File: src/rtl/frame_integrator_pkg.sv
// Shared constants and state encoding for the frame integrator.
package frame_integrator_pkg;

    localparam int unsigned BITMAP_NB_SEGMENTS = 4;
    localparam int unsigned INTEG_NB_FRAMES    = 8;
    localparam int unsigned INTEG_THRESHOLD    = 2;

    typedef enum logic [1:0] {
        StInit  = 2'd0,
        StAccum = 2'd1,
        StHold  = 2'd2
    } integ_state_e;

endpackage

File: src/rtl/frame_integrator_seg_hit_counter.sv
// Per-segment hit counter; 'above' includes the current hit so the closing frame counts.
module seg_hit_counter #(
    parameter int unsigned NB_FRAMES = 8,
    parameter int unsigned THRESHOLD = 2,
    parameter int unsigned CNT_W     = $clog2(NB_FRAMES + 1)
) (
    input  logic             clk,
    input  logic             rst_n,
    input  logic             clr,
    input  logic             inc_en,
    input  logic             hit,
    output logic [CNT_W-1:0] cnt,
    output logic             above
);

    logic [CNT_W:0] sum;

    always_comb begin
        sum   = {1'b0, cnt} + {{CNT_W{1'b0}}, hit};
        above = (sum >= (CNT_W + 1)'(THRESHOLD));
    end

    always_ff @(posedge clk) begin
        if (!rst_n) begin
            cnt <= '0;
        end else if (clr) begin
            cnt <= '0;
        end else if (inc_en) begin
            cnt <= cnt + {{(CNT_W - 1){1'b0}}, hit};
        end
    end

endmodule

File: src/rtl/frame_integrator.sv
// Accumulates masked segment frames over a window and emits the thresholded bitmap.
module frame_integrator
    import frame_integrator_pkg::*;
#(
    parameter int unsigned NB_SEGMENTS = BITMAP_NB_SEGMENTS,
    parameter int unsigned NB_FRAMES   = INTEG_NB_FRAMES,
    parameter int unsigned THRESHOLD   = INTEG_THRESHOLD,
    parameter int unsigned CNT_W       = $clog2(NB_FRAMES + 1)
) (
    input  logic                   clk,
    input  logic                   rst_n,
    input  logic                   frame_valid,
    output logic                   frame_ready,
    input  logic [NB_SEGMENTS-1:0] frame,
    input  logic                   clear,
    output logic                   out_valid,
    input  logic                   out_ready,
    output logic [NB_SEGMENTS-1:0] seg_out,
    output logic [CNT_W-1:0]       frame_idx
);

    integ_state_e           state_q;
    logic                   accept;
    logic                   close;
    logic                   cnt_clr;
    logic [NB_SEGMENTS-1:0] above;

    // clear overrides the handshake, so a frame presented with it is dropped.
    assign accept  = frame_valid & frame_ready & ~clear;
    assign close   = accept & (frame_idx == CNT_W'(NB_FRAMES - 1));
    assign cnt_clr = clear | close;

    for (genvar i = 0; i < NB_SEGMENTS; i++) begin : g_seg
        logic [CNT_W-1:0] cnt;

        seg_hit_counter #(
            .NB_FRAMES (NB_FRAMES),
            .THRESHOLD (THRESHOLD),
            .CNT_W     (CNT_W)
        ) u_cnt (
            .clk    (clk),
            .rst_n  (rst_n),
            .clr    (cnt_clr),
            .inc_en (accept),
            .hit    (frame[i]),
            .cnt    (cnt),
            .above  (above[i])
        );
    end

    always_ff @(posedge clk) begin
        if (!rst_n) begin
            state_q     <= StInit;
            frame_idx   <= '0;
            seg_out     <= '0;
            out_valid   <= 1'b0;
            frame_ready <= 1'b0;
        end else if (clear) begin
            state_q     <= StAccum;
            frame_idx   <= '0;
            out_valid   <= 1'b0;
            frame_ready <= 1'b1;
        end else begin
            unique case (state_q)
                StInit: begin
                    state_q     <= StAccum;
                    frame_ready <= 1'b1;
                end
                StAccum: begin
                    if (close) begin
                        seg_out     <= above;
                        out_valid   <= 1'b1;
                        frame_idx   <= '0;
                        state_q     <= StHold;
                        frame_ready <= 1'b0;
                    end else if (accept) begin
                        frame_idx <= frame_idx + 1'b1;
                    end
                end
                StHold: begin
                    if (out_ready) begin
                        out_valid   <= 1'b0;
                        state_q     <= StAccum;
                        frame_ready <= 1'b1;
                    end
                end
                default: begin
                    state_q     <= StInit;
                    frame_ready <= 1'b0;
                    out_valid   <= 1'b0;
                end
            endcase
        end
    end

endmodule

File: config.mk
export PLATFORM = asap7
export DESIGN_NAME = frame_integrator
export DESIGN_NICKNAME = d
export VERILOG_FILES = /design/src/rtl/frame_integrator_pkg.sv /design/src/rtl/frame_integrator_seg_hit_counter.sv /design/src/rtl/frame_integrator.sv
export SDC_FILE = /design/constraint.sdc
export NUM_CORES = 1
export LEC_CHECK = 0
export ABC_CLOCK_PERIOD_IN_PS = 330
export BUFFER_PORTS_ARGS = -buffer_cell BUFx3_ASAP7_75t_R
export CELL_PAD_IN_SITES_DETAIL_PLACEMENT = 2
export CELL_PAD_IN_SITES_GLOBAL_PLACEMENT = 2
export CORE_UTILIZATION = 43
export CORNER = BC
export CTS_BUF_LIST = BUFx2_ASAP7_75t_R BUFx4_ASAP7_75t_R BUFx8_ASAP7_75t_R
export DETAILED_ROUTE_END_ITERATION = 10
export PLACE_DENSITY = 0.92
export REMOVE_ABC_BUFFERS = 1
export SLEW_MARGIN = 10
export SYNTH_ARGS = -nofsm -noshare
export SYNTH_HDL_FRONTEND = slang
export SYNTH_SLANG_ARGS = --single-unit
File: constraint.sdc
# times in ps, capacitances in fF
create_clock -name clk -period 330 [get_ports clk]
set_input_delay 99 -clock clk [delete_from_list [all_inputs] [get_ports clk]]
set_output_delay 99 -clock clk [all_outputs]
set_load 2 [all_outputs]
File: asap7_excerpts/config.mk
# Some lines of asap7/config.mk
# A value set with ?= is a default, which the design's own settings replace.
export DONT_USE_CELLS          = *x1p*_ASAP7* *xp*_ASAP7*
export DONT_USE_CELLS          += SDF* ICG*
export PLACE_DENSITY ?= 0.60
export MIN_ROUTING_LAYER       ?= M2
export MIN_CLK_ROUTING_LAYER   ?= M4
export MAX_ROUTING_LAYER       ?= M7
File: asap7_excerpts/tech.lef
# Some lines of asap7/lef/asap7_tech_1x_201209.lef
LAYER M2
  TYPE ROUTING ;
  DIRECTION HORIZONTAL ;
  WIDTH 0.018 ;
  PITCH 0.045 0.036 ;
END M2
LAYER M3
  TYPE ROUTING ;
  DIRECTION VERTICAL ;
  PITCH 0.036 ;
  WIDTH 0.018 ;
END M3
LAYER M4
  TYPE ROUTING ;
  DIRECTION HORIZONTAL ;
  PITCH 0.048 ;
  WIDTH 0.024 ;
END M4
LAYER M5
  TYPE ROUTING ;
  DIRECTION VERTICAL ;
  PITCH 0.048 ;
  WIDTH 0.024 ;
END M5
LAYER M6
  TYPE ROUTING ;
  DIRECTION HORIZONTAL ;
  PITCH 0.064 ;
  WIDTH 0.032 ;
END M6
LAYER M7
  TYPE ROUTING ;
  DIRECTION VERTICAL ;
  PITCH 0.064 ;
  WIDTH 0.032 ;
  TYPE ROUTING ;
  DIRECTION VERTICAL ;
END M7
# Some lines of asap7/lef/asap7sc7p5t_28_R_1x_220121a.lef
SITE asap7sc7p5t
  CLASS CORE ;
  SIZE 0.054 BY 0.270 ;
END asap7sc7p5t
File: asap7_excerpts/setRC.tcl
# Some lines of asap7/setRC.tcl
# Resistance in kohm and capacitance in fF, per um of wire. Final timing uses extracted values instead.
set_layer_rc -layer M2 -resistance 4.62311E-02 -capacitance 1.84542E-01
set_layer_rc -layer M3 -resistance 3.63251E-02 -capacitance 1.53955E-01
set_layer_rc -layer M4 -resistance 2.03083E-02 -capacitance 1.89434E-01
set_layer_rc -layer M5 -resistance 1.93005E-02 -capacitance 1.71593E-01
set_layer_rc -layer M6 -resistance 1.18619E-02 -capacitance 1.76146E-01
set_layer_rc -layer M7 -resistance 1.25311E-02 -capacitance 1.47030E-01
set_wire_rc -signal -resistance 3.23151E-02 -capacitance 1.73323E-01
set_wire_rc -clock -resistance 5.13971E-02 -capacitance 1.44549E-01
File: asap7_excerpts/cells.lib
/* An excerpt, not the whole library; the values are those that the flow read. It holds, for a
   selection of cell families, the type with the most instances after synthesis of the first run.
   Some cells of the worst setup path after layout of the first run are included. Delay tables are
   given for some arcs of that path, cut to the rows and columns near its slews and loads. Units and
   nominal conditions, the same in each file, are given once. Other cells, attributes and tables are
   omitted. */
/* asap7/lib/NLDM/asap7sc7p5t_INVBUF_RVT_FF_nldm_220122.lib.gz */
library (asap7sc7p5t_INVBUF_RVT_FF_nldm_211120) {
  delay_model : table_lookup;
  capacitive_load_unit (1,ff);
  leakage_power_unit : "1pW";
  time_unit : "1ps";
  voltage_unit : "1V";
  nom_temperature : 0;
  nom_voltage : 0.77;
  operating_conditions (PVT_0P77V_0C) {
    process : 1;
    temperature : 0;
    voltage : 0.77;
  }
  lu_table_template (delay_template_7x7_x1) {
    variable_1 : input_net_transition;
    variable_2 : total_output_net_capacitance;
  }
  cell (BUFx3_ASAP7_75t_R) {
    area : 0.08748;
    pin (Y) {
      direction : output;
      function : "A";
      max_capacitance : 92.16;
      timing () {
        related_pin : "A";
        timing_sense : positive_unate;
        timing_type : combinational;
        cell_rise (delay_template_7x7_x1) {
          index_1 ("5, 10, 20");
          index_2 ("1.44, 2.88, 5.76");
          values ( \
            "11.5991, 13.2707, 16.1685", \
            "13.1278, 14.7776, 17.6644", \
            "15.8255, 17.495, 20.3944" \
          );
        }
      }
    }
    pin (A) {
      direction : input;
      capacitance : 0.693513;
    }
  }
  cell (INVx1_ASAP7_75t_R) {
    area : 0.04374;
    leakage_power () {
      value : 32.6162;
    }
    pin (Y) {
      direction : output;
      function : "!A";
      max_capacitance : 46.08;
      timing () {
        related_pin : "A";
        timing_sense : negative_unate;
        timing_type : combinational;
        cell_rise (delay_template_7x7_x1) {
          index_1 ("20, 40, 80");
          index_2 ("0.72, 1.44, 2.88, 5.76");
          values ( \
            "8.68634, 11.5546, 16.0743, 23.6779", \
            "11.5826, 15.3862, 21.4407, 30.6086", \
            "15.5679, 20.7902, 28.861, 41.2033" \
          );
        }
      }
    }
    pin (A) {
      direction : input;
      capacitance : 0.683716;
    }
  }
}
/* asap7/lib/NLDM/asap7sc7p5t_OA_RVT_FF_nldm_211120.lib.gz */
library (asap7sc7p5t_OA_RVT_FF_nldm_211120) {
  cell (OAI21x1_ASAP7_75t_R) {
    area : 0.11664;
    leakage_power () {
      value : 91.5746;
    }
    pin (Y) {
      direction : output;
      function : "(!A1 * !A2) + (!B)";
      max_capacitance : 46.08;
    }
    pin (A1) {
      direction : input;
      capacitance : 1.23921;
    }
    pin (A2) {
      direction : input;
      capacitance : 1.07892;
    }
    pin (B) {
      direction : input;
      capacitance : 1.37889;
    }
  }
}
/* asap7/lib/NLDM/asap7sc7p5t_SIMPLE_RVT_FF_nldm_211120.lib.gz */
library (asap7sc7p5t_SIMPLE_RVT_FF_nldm_250407) {
  cell (AND3x1_ASAP7_75t_R) {
    area : 0.08748;
    cell_leakage_power : 64.4823;
    leakage_power () {
      value : 64.4823;
    }
    pin (Y) {
      direction : output;
      function : "(A * B * C)";
      max_capacitance : 46.08;
    }
    pin (A) {
      direction : input;
      capacitance : 0.653322;
    }
    pin (B) {
      direction : input;
      capacitance : 0.612447;
    }
    pin (C) {
      direction : input;
      capacitance : 0.645417;
    }
  }
  cell (XNOR2x2_ASAP7_75t_R) {
    area : 0.16038;
    cell_leakage_power : 154.365;
    leakage_power () {
      value : 154.365;
    }
    pin (Y) {
      direction : output;
      function : "(A * B) + (!A * !B)";
      max_capacitance : 92.16;
    }
    pin (A) {
      direction : input;
      capacitance : 1.08224;
    }
    pin (B) {
      direction : input;
      capacitance : 1.01434;
    }
  }
}
/* asap7/lib/NLDM/asap7sc7p5t_SEQ_RVT_FF_nldm_220123.lib */
library (asap7sc7p5t_SEQ_RVT_FF_nldm_220123) {
  lu_table_template (delay_template_7x7) {
    variable_1 : input_net_transition;
    variable_2 : total_output_net_capacitance;
  }
  cell (DFFHQNx1_ASAP7_75t_R) {
    area : 0.2916;
    leakage_power () {
      value : 150.698;
    }
    pin (QN) {
      direction : output;
      function : "IQN";
      max_capacitance : 46.08;
      timing () {
        related_pin : "CLK";
        timing_sense : non_unate;
        timing_type : rising_edge;
        cell_fall (delay_template_7x7) {
          index_1 ("10, 20, 40, 80");
          index_2 ("1.44, 2.88, 5.76");
          values ( \
            "37.3171, 43.095, 51.954", \
            "40.0331, 45.8049, 54.6668", \
            "43.9543, 49.7248, 58.5865", \
            "49.1282, 54.8955, 63.7651" \
          );
        }
      }
    }
    pin (CLK) {
      direction : input;
      capacitance : 0.52201;
    }
    pin (D) {
      direction : input;
      capacitance : 0.62135;
    }
    ff (IQN,IQNN) {
      clocked_on : "CLK";
      next_state : "!D";
    }
  }
}
Use of the excerpt's cells after synthesis of the first run
Instances and area
  DFFHQNx1: number 27, total area 7.873 um^2
  AND3x1: number 18, total area 1.575 um^2
  INVx1: number 17, total area 0.744 um^2
  OAI21x1: number 8, total area 0.933 um^2
  XNOR2x2: number 7, total area 1.123 um^2
  other types (20): number 58, total area 6.721 um^2
  total: number 135, total area 18.969 um^2

Cell delays on the worst setup path of the routed design of the first run
Loads are pin plus wire capacitance. Wire resistance can move a delay away from a plain table lookup.
Start of the path
  path kind: register -> output
  launch clock arrival: 38.0 ps
Arcs
  DFFHQNx1: pins CLK to QN, edges rise to fall, input wire delay 0.0 ps, input slew 33.3 ps, fanout 5, output load 5.27 fF, cell delay 55.2 ps, arrival at the output 93.2 ps
  INVx1: pins A to Y, edges fall to rise, input wire delay 0.6 ps, input slew 38.0 ps, fanout 2, output load 1.54 fF, cell delay 15.4 ps, arrival at the output 109.3 ps
  BUFx3: pins A to Y, edges rise to rise, input wire delay 0.1 ps, input slew 18.7 ps, fanout 1, output load 2.23 fF, cell delay 16.3 ps, arrival at the output 125.7 ps
At the end point
  data arrival time: 125.9 ps
  required time: 231.0 ps
  slack: 105.1 ps

==> results of run 1 <==
## synthesized netlist by cell type (all sizes together)
cell type | instances | area [µm²]
AND4 | 6 | 0.700
AOI211 | 5 | 0.875
NOR2 | 3 | 0.321
AO21 | 1 | 0.0875
OR2 | 5 | 0.437
INV | 18 | 0.802
OR5 | 4 | 0.467
AND2 | 11 | 0.962
NOR3 | 1 | 0.292
NAND2 | 2 | 0.175
BUF | 4 | 0.437
XNOR2 | 7 | 1.12
XOR2 | 4 | 0.642
OA211 | 1 | 0.117
DFFHQN | 27 | 7.87
AOI21 | 1 | 0.117
OAI21 | 8 | 0.933
AND5 | 1 | 0.292
AND3 | 18 | 1.57
OR3 | 6 | 0.539
OA21 | 2 | 0.204
## sequential cells by signal, summed over array words and instances (netlist names)
name and count:
frame_idx 4, frame_ready 1, state_q 1, seg_out 4
g_seg.u_cnt.cnt 16, out_valid 1
## stage by stage
stage,cell area [µm²],std cells
finish,21.8,201
global route,21.8,201
CTS,21.8,201
detailed placement,21.5,197
global placement,21.5,197
floorplan,18.5,131
## power by group
group          total (mW)  leakage [nW]  switching [mW]  internal [mW]
Sequential          0.124          4.44        0.000883          0.123
Combinational      0.0152          8.77         0.00851        0.00666
Clock              0.0539         0.174          0.0375         0.0163
## worst max-delay path, cell delays in order (launching register included)
cell      delay (ps)
DFFHQNx1          55
INVx1             15
BUFx3             16
## cells by family (layout without fill, tap and decap cells)
group | count (synthesis) | count (layout) | synth area share [%]
and+or+nand+nor | 57 | 57 | 30.4
DFF | 27 | 27 | 41.5
buffers and inverters | 22 | 40 | 6.53
AOI/OAI and AO/OA | 18 | 18 | 12.3
xor gates and xnor gates | 11 | 11 | 9.30
## per-layer routing
| metal | vias to the layer above | part of all wire, % | routed length, µm |
|---|---|---|---|
| M7 | - | 0 | 0 |
| M6 | 0 | 0 | 0 |
| M5 | 0 | 1.8 | 6 |
| M4 | 8 | 6.0 | 20 |
| M3 | 39 | 50 | 164 |
| M2 | 615 | 42 | 138 |
| M1 | 493 | - | - |
## layout make-up
type / instances / area (µm²) / share of cell area [%]
multi-input cells: 86 / 9.86 / 45.2
well taps: 48 / 1.40 / 6.42
inverters: 18 / 0.802 / 3.68
clock buffers: 4 / 0.292 / 1.34
flip-flops and latches: 27 / 7.87 / 36.1
repair buffers: 18 / 1.57 / 7.22
## worst max-delay path by stage
stage | from | end | slack (ps) | cells after the start
2_1_floorplan | clear | g_seg[3].u_cnt.cnt[2]$_SDFFE_PP0P_ | 116 | 4
3_3_place_gp | clear | g_seg[3].u_cnt.cnt[2]$_SDFFE_PP0P_ | 87 | 5
3_5_place_dp | clear | g_seg[1].u_cnt.cnt[2]$_SDFFE_PP0P_ | 83 | 5
4_1_cts | frame_ready$_SDFFE_PN0P_ | frame_ready | 104 | 2
5_1_grt | frame_ready$_SDFFE_PN0P_ | frame_ready | 99 | 2
6_report | frame_ready$_SDFFE_PN0P_ | frame_ready | 105 | 2
==> results.json, run 1 <==
{
  "critical_path_required_ps": 231,
  "syn_to_final_growth_pct": 14.9,
  "worst_hold_slack_ps": 42.6,
  "hp-class": "flip-flop to flip-flop",
  "reg2reg_slack_ps": 148,
  "grt_max_degree": 17,
  "syn_avg_cell_area_um2": 0.141,
  "criticalPathCategory": "flip-flop to output pin",
  "netlist_instances": 135,
  "drive_above_1_share_pct": 41.2,
  "cts-root-buf": "BUFx2",
  "final_cell_mix": "27 x DFFHQNx1, 18 x AND3x1, 18 x BUFx3, 17 x INVx1, 11 x AND2x2",
  "core.rowCount": 24,
  "whs_path_depth": 1,
  "gr-usage-all-layers_pct": 5.94,
  "grt_pass1_wl_um": 578,
  "cts_max_path_buffers": 2,
  "slew_headroom_pct": 80.8,
  "hold_violations": 0,
  "core_um2": 42.7,
  "routed_wl_um": 331,
  "post-place-ws_ps": 82.9,
  "yosysSeqAreaShare_pct": 41.5,
  "rsz0062_at_grt": "false",
  "finalWorstSetupSlack_ps": 105,
  "m4_usage_pct": 2.12,
  "status": "complete, no violations",
  "period_minus_slack_ps": 225,
  "min_period_over_period_pct": 68.2,
  "clk_latency_ps": 38,
  "worstHoldStart": "seg_out[3]$_SDFFE_PN0P_",
  "max_cap_violations": 0,
  "viasPerCell": 5.75,
  "ioPinCount": 19,
  "num_vias": 1155,
  "cts_tree": "done",
  "reg2regPathDepth": 4,
  "critPathLaunchType": "flip-flop",
  "ir_drop_v": 0.00176,
  "start_util_pct": 44.4,
  "layout_commonest_cell": "DFFHQNx1",
  "ant_nets": 0,
  "dr.pass1.iters": 3,
  "cts_sinks": 27,
  "final_core_util_pct": 51.1,
  "clk_pin_slew_ps": 33,
  "post-cts-setup-buffers": 0,
  "wl_per_cell_um": 1.65,
  "gr-usage-m3_pct": 12.0,
  "fill_cells": 292,
  "ys_ff_latch": 27,
  "slew_viol_final": 0,
  "fin_tns_setup_ps": 0,
  "gp_congestion": 0.484,
  "power.density_nw_per_um2": 8860,
  "antenna_cells": 0,
  "die_x_um": 8.64,
  "io_buffers": 18,
  "die_y_um": 8.64,
  "crit_fanout": 5,
  "overflow": 0,
  "drc": 0,
  "hold_path_end": "seg_out[3]$_SDFFE_PN0P_",
  "worstReg2RegEnd": "g_seg[0].u_cnt.cnt[3]$_SDFFE_PP0P_",
  "synth_cell_types": 25,
  "leakage_nw": 13.4,
  "fin_worst_skew_ps": 3.15,
  "cts_buffers": 3,
  "fp.dieArea_um2": 74.7,
  "worstReg2RegStart": "frame_ready$_SDFFE_PN0P_",
  "cts.repair.resized": 0,
  "synth_warnings": 1,
  "grtUsagem2_pct": 12.8,
  "max_freq_mhz": 4450,
  "grt_pass1_vias": 1225,
  "critPathCaptureType": "output pin",
  "setup_violations": 0,
  "htreeDepth": 1,
  "dpl.hpwl_um": 265,
  "drt-initial-drc-count": 7,
  "worst_pin_slew_ps": 61.5,
  "totalPowerFinal_mw": 0.193,
  "busiest_layer": "M2",
  "cts-hold-fix-buffers": 0,
  "worstPathArrival_ps": 126,
  "nNetsFinal": 163,
  "synthesis.area_um2": 19.0
}
Note: power is estimated with default switching activity, not from simulation.
==> inputs of run 2 (changes only) <==
ABC_CLOCK_PERIOD_IN_PS = 210   (was 330)
CORE_UTILIZATION = 39   (was 43)
PLACE_DENSITY = 0.85   (was 0.92)
clock period = 210 ps   (was 330 ps; I/O delays follow)
==> results.json, run 2 (synthesis gave the netlist of run 1 again) <==
{
  "post-cts-setup-buffers": 0,
  "setup_violations": 0,
  "leakage_nw": 13.5,
  "cp_num_buf_inv": 2,
  "slew_headroom_pct": 78.0,
  "critPathLaunchType": "flip-flop",
  "max_flop_register": "g_seg.u_cnt.cnt",
  "overflow": 0,
  "path_cells": "INVx1 > BUFx3",
  "layout_commonest_cell": "DFFHQNx1",
  "clk_latency_ps": 39,
  "power.density_nw_per_um2": 13700,
  "num_vias": 1170,
  "multiInputGateArea_um2": 9.86,
  "criticalPathCategory": "flip-flop to output pin",
  "finalWorstSetupSlack_ps": 20.2,
  "cp.depth": 2,
  "cts-hold-fix-buffers": 0,
  "m2Wirelength_um": 142,
  "layout.area.seq_um2": 7.87,
  "fin_tns_setup_ps": 0,
  "cts-root-buf": "BUFx2",
  "post-place-ws_ps": 2.25,
  "final_cell_mix": "27 x DFFHQNx1, 20 x BUFx3, 18 x AND3x1, 17 x INVx1, 11 x AND2x2",
  "ioPinCount": 19,
  "hp-class": "primary input to flip-flop",
  "fp.dieArea_um2": 80.5,
  "die_y_um": 8.97,
  "io_buffers": 18,
  "cp_top_family": "flip-flops",
  "cpPeakStageDelay_ps": 56,
  "cts_buffers": 3,
  "syn_to_final_growth_pct": 16.1,
  "nNetsFinal": 165,
  "die_x_um": 8.97,
  "gp_congestion": 0.508,
  "worstReg2RegEnd": "g_seg[1].u_cnt.cnt[2]$_SDFFE_PP0P_",
  "crit_end": "frame_ready",
  "worst_hold_slack_ps": 35.5,
  "drt-initial-drc-count": 20,
  "core_um2": 46.7,
  "cts_tree": "done",
  "ant_nets": 0,
  "wl_m4_um": 10,
  "final_core_util_pct": 47.2,
  "wl_per_cell_um": 1.75,
  "worst_pin_slew_ps": 70.4,
  "drc": 0,
  "grt_max_degree": 17,
  "critical_path_required_ps": 147,
  "viasPerCell": 5.71,
  "gr-usage-all-layers_pct": 6.05,
  "ir_drop_v": 0.00287,
  "crit_fanout": 5,
  "start_util_pct": 40.7,
  "cp_slowest_cell": "DFFHQNx1",
  "status": "complete, no violations",
  "grt_pass1_wl_um": 595,
  "routed_wl_um": 358,
  "clk_pin_slew_ps": 35,
  "cts.repair.resized": 0,
  "grt_pass1_vias": 1276,
  "dr_wl_m3_um": 183,
  "max_cap_violations": 0,
  "worstReg2RegStart": "frame_ready$_SDFFE_PN0P_",
  "hold_violations": 0,
  "fin_worst_skew_ps": 4.51,
  "fill_cells": 291,
  "rsz0062_at_grt": "false",
  "antenna_cells": 0,
  "drive_above_1_share_pct": 41.9,
  "cts_max_path_buffers": 2,
  "reg2reg_slack_ps": 30,
  "biggestRegsByFlops": "g_seg.u_cnt.cnt (16), frame_idx (4), seg_out (4)",
  "largest_reg_flops": 16,
  "reg2regPathDepth": 4,
  "slew_viol_final": 0,
  "cts_sinks": 27,
  "dpl.hpwl_um": 284,
  "critPathCaptureType": "output pin",
  "dr.pass1.iters": 2,
  "min_period_over_period_pct": 90.4,
  "period_minus_slack_ps": 190,
  "worstPathArrival_ps": 127,
  "startpoint": "frame_ready$_SDFFE_PN0P_",
  "htreeDepth": 1,
  "core.rowCount": 25,
  "max_freq_mhz": 5270
}
run 2: cell count changes in the layout (fill, tap and decap cells not counted), sizes merged:
cell | before | now
INV | 18 | 19
BUF | 22 | 23
run 2: stage by stage:
| step | area (µm²) | instances | power (mW) |
|---|---|---|---|
| floorplan | 18.5 | 131 | 0.216 |
| global placement | 21.7 | 201 | 0.228 |
| detailed placement | 21.7 | 201 | 0.228 |
| CTS | 22.0 | 205 | 0.303 |
| global route | 22.0 | 205 | 0.308 |
| finish | 22.0 | 205 | 0.301 |
run 2: worst min path at each step:
stage / from / endpoint / cells past startpoint
detailed placement: seg_out[1]$_SDFFE_PN0P_ / seg_out[1]$_SDFFE_PN0P_ / 1
floorplan: seg_out[0]$_SDFFE_PN0P_ / seg_out[0]$_SDFFE_PN0P_ / 1
global route: clear / state_q[1]$_SDFFE_PP0P_ / 2
finish: clear / state_q[1]$_SDFFE_PP0P_ / 2
global placement: seg_out[0]$_SDFFE_PN0P_ / seg_out[0]$_SDFFE_PN0P_ / 1
CTS: clear / state_q[1]$_SDFFE_PP0P_ / 2
run 2: layout make-up:
| class | instances | share of cell area (%) |
|---|---|---|
| clock buffer | 3 | 0.993 |
| clock inverter | 1 | 0.265 |
| inverter | 18 | 3.64 |
| multi-input combinational | 86 | 44.8 |
| sequential | 27 | 35.8 |
| tap | 50 | 6.62 |
| timing repair buffer | 20 | 7.95 |
run 2: metal layers:
metal,track usage [%],vias to the layer above,share of wire [%]
M7,0,-,0
M6,0,0,0
M5,2.69,0,5.9
M4,1.57,20,2.8
M3,12.8,24,51
M2,12.3,629,40
M1,-,497,-
run 2: power by group:
| group | switching [mW] | leakage (nW) | internal [mW] |
|---|---|---|---|
| logic | 0.0140 | 8.90 | 0.0114 |
| clock network | 0.0594 | 0.163 | 0.0214 |
| registers | 0.00141 | 4.44 | 0.194 |
| total | 0.0748 | 13.5 | 0.226 |
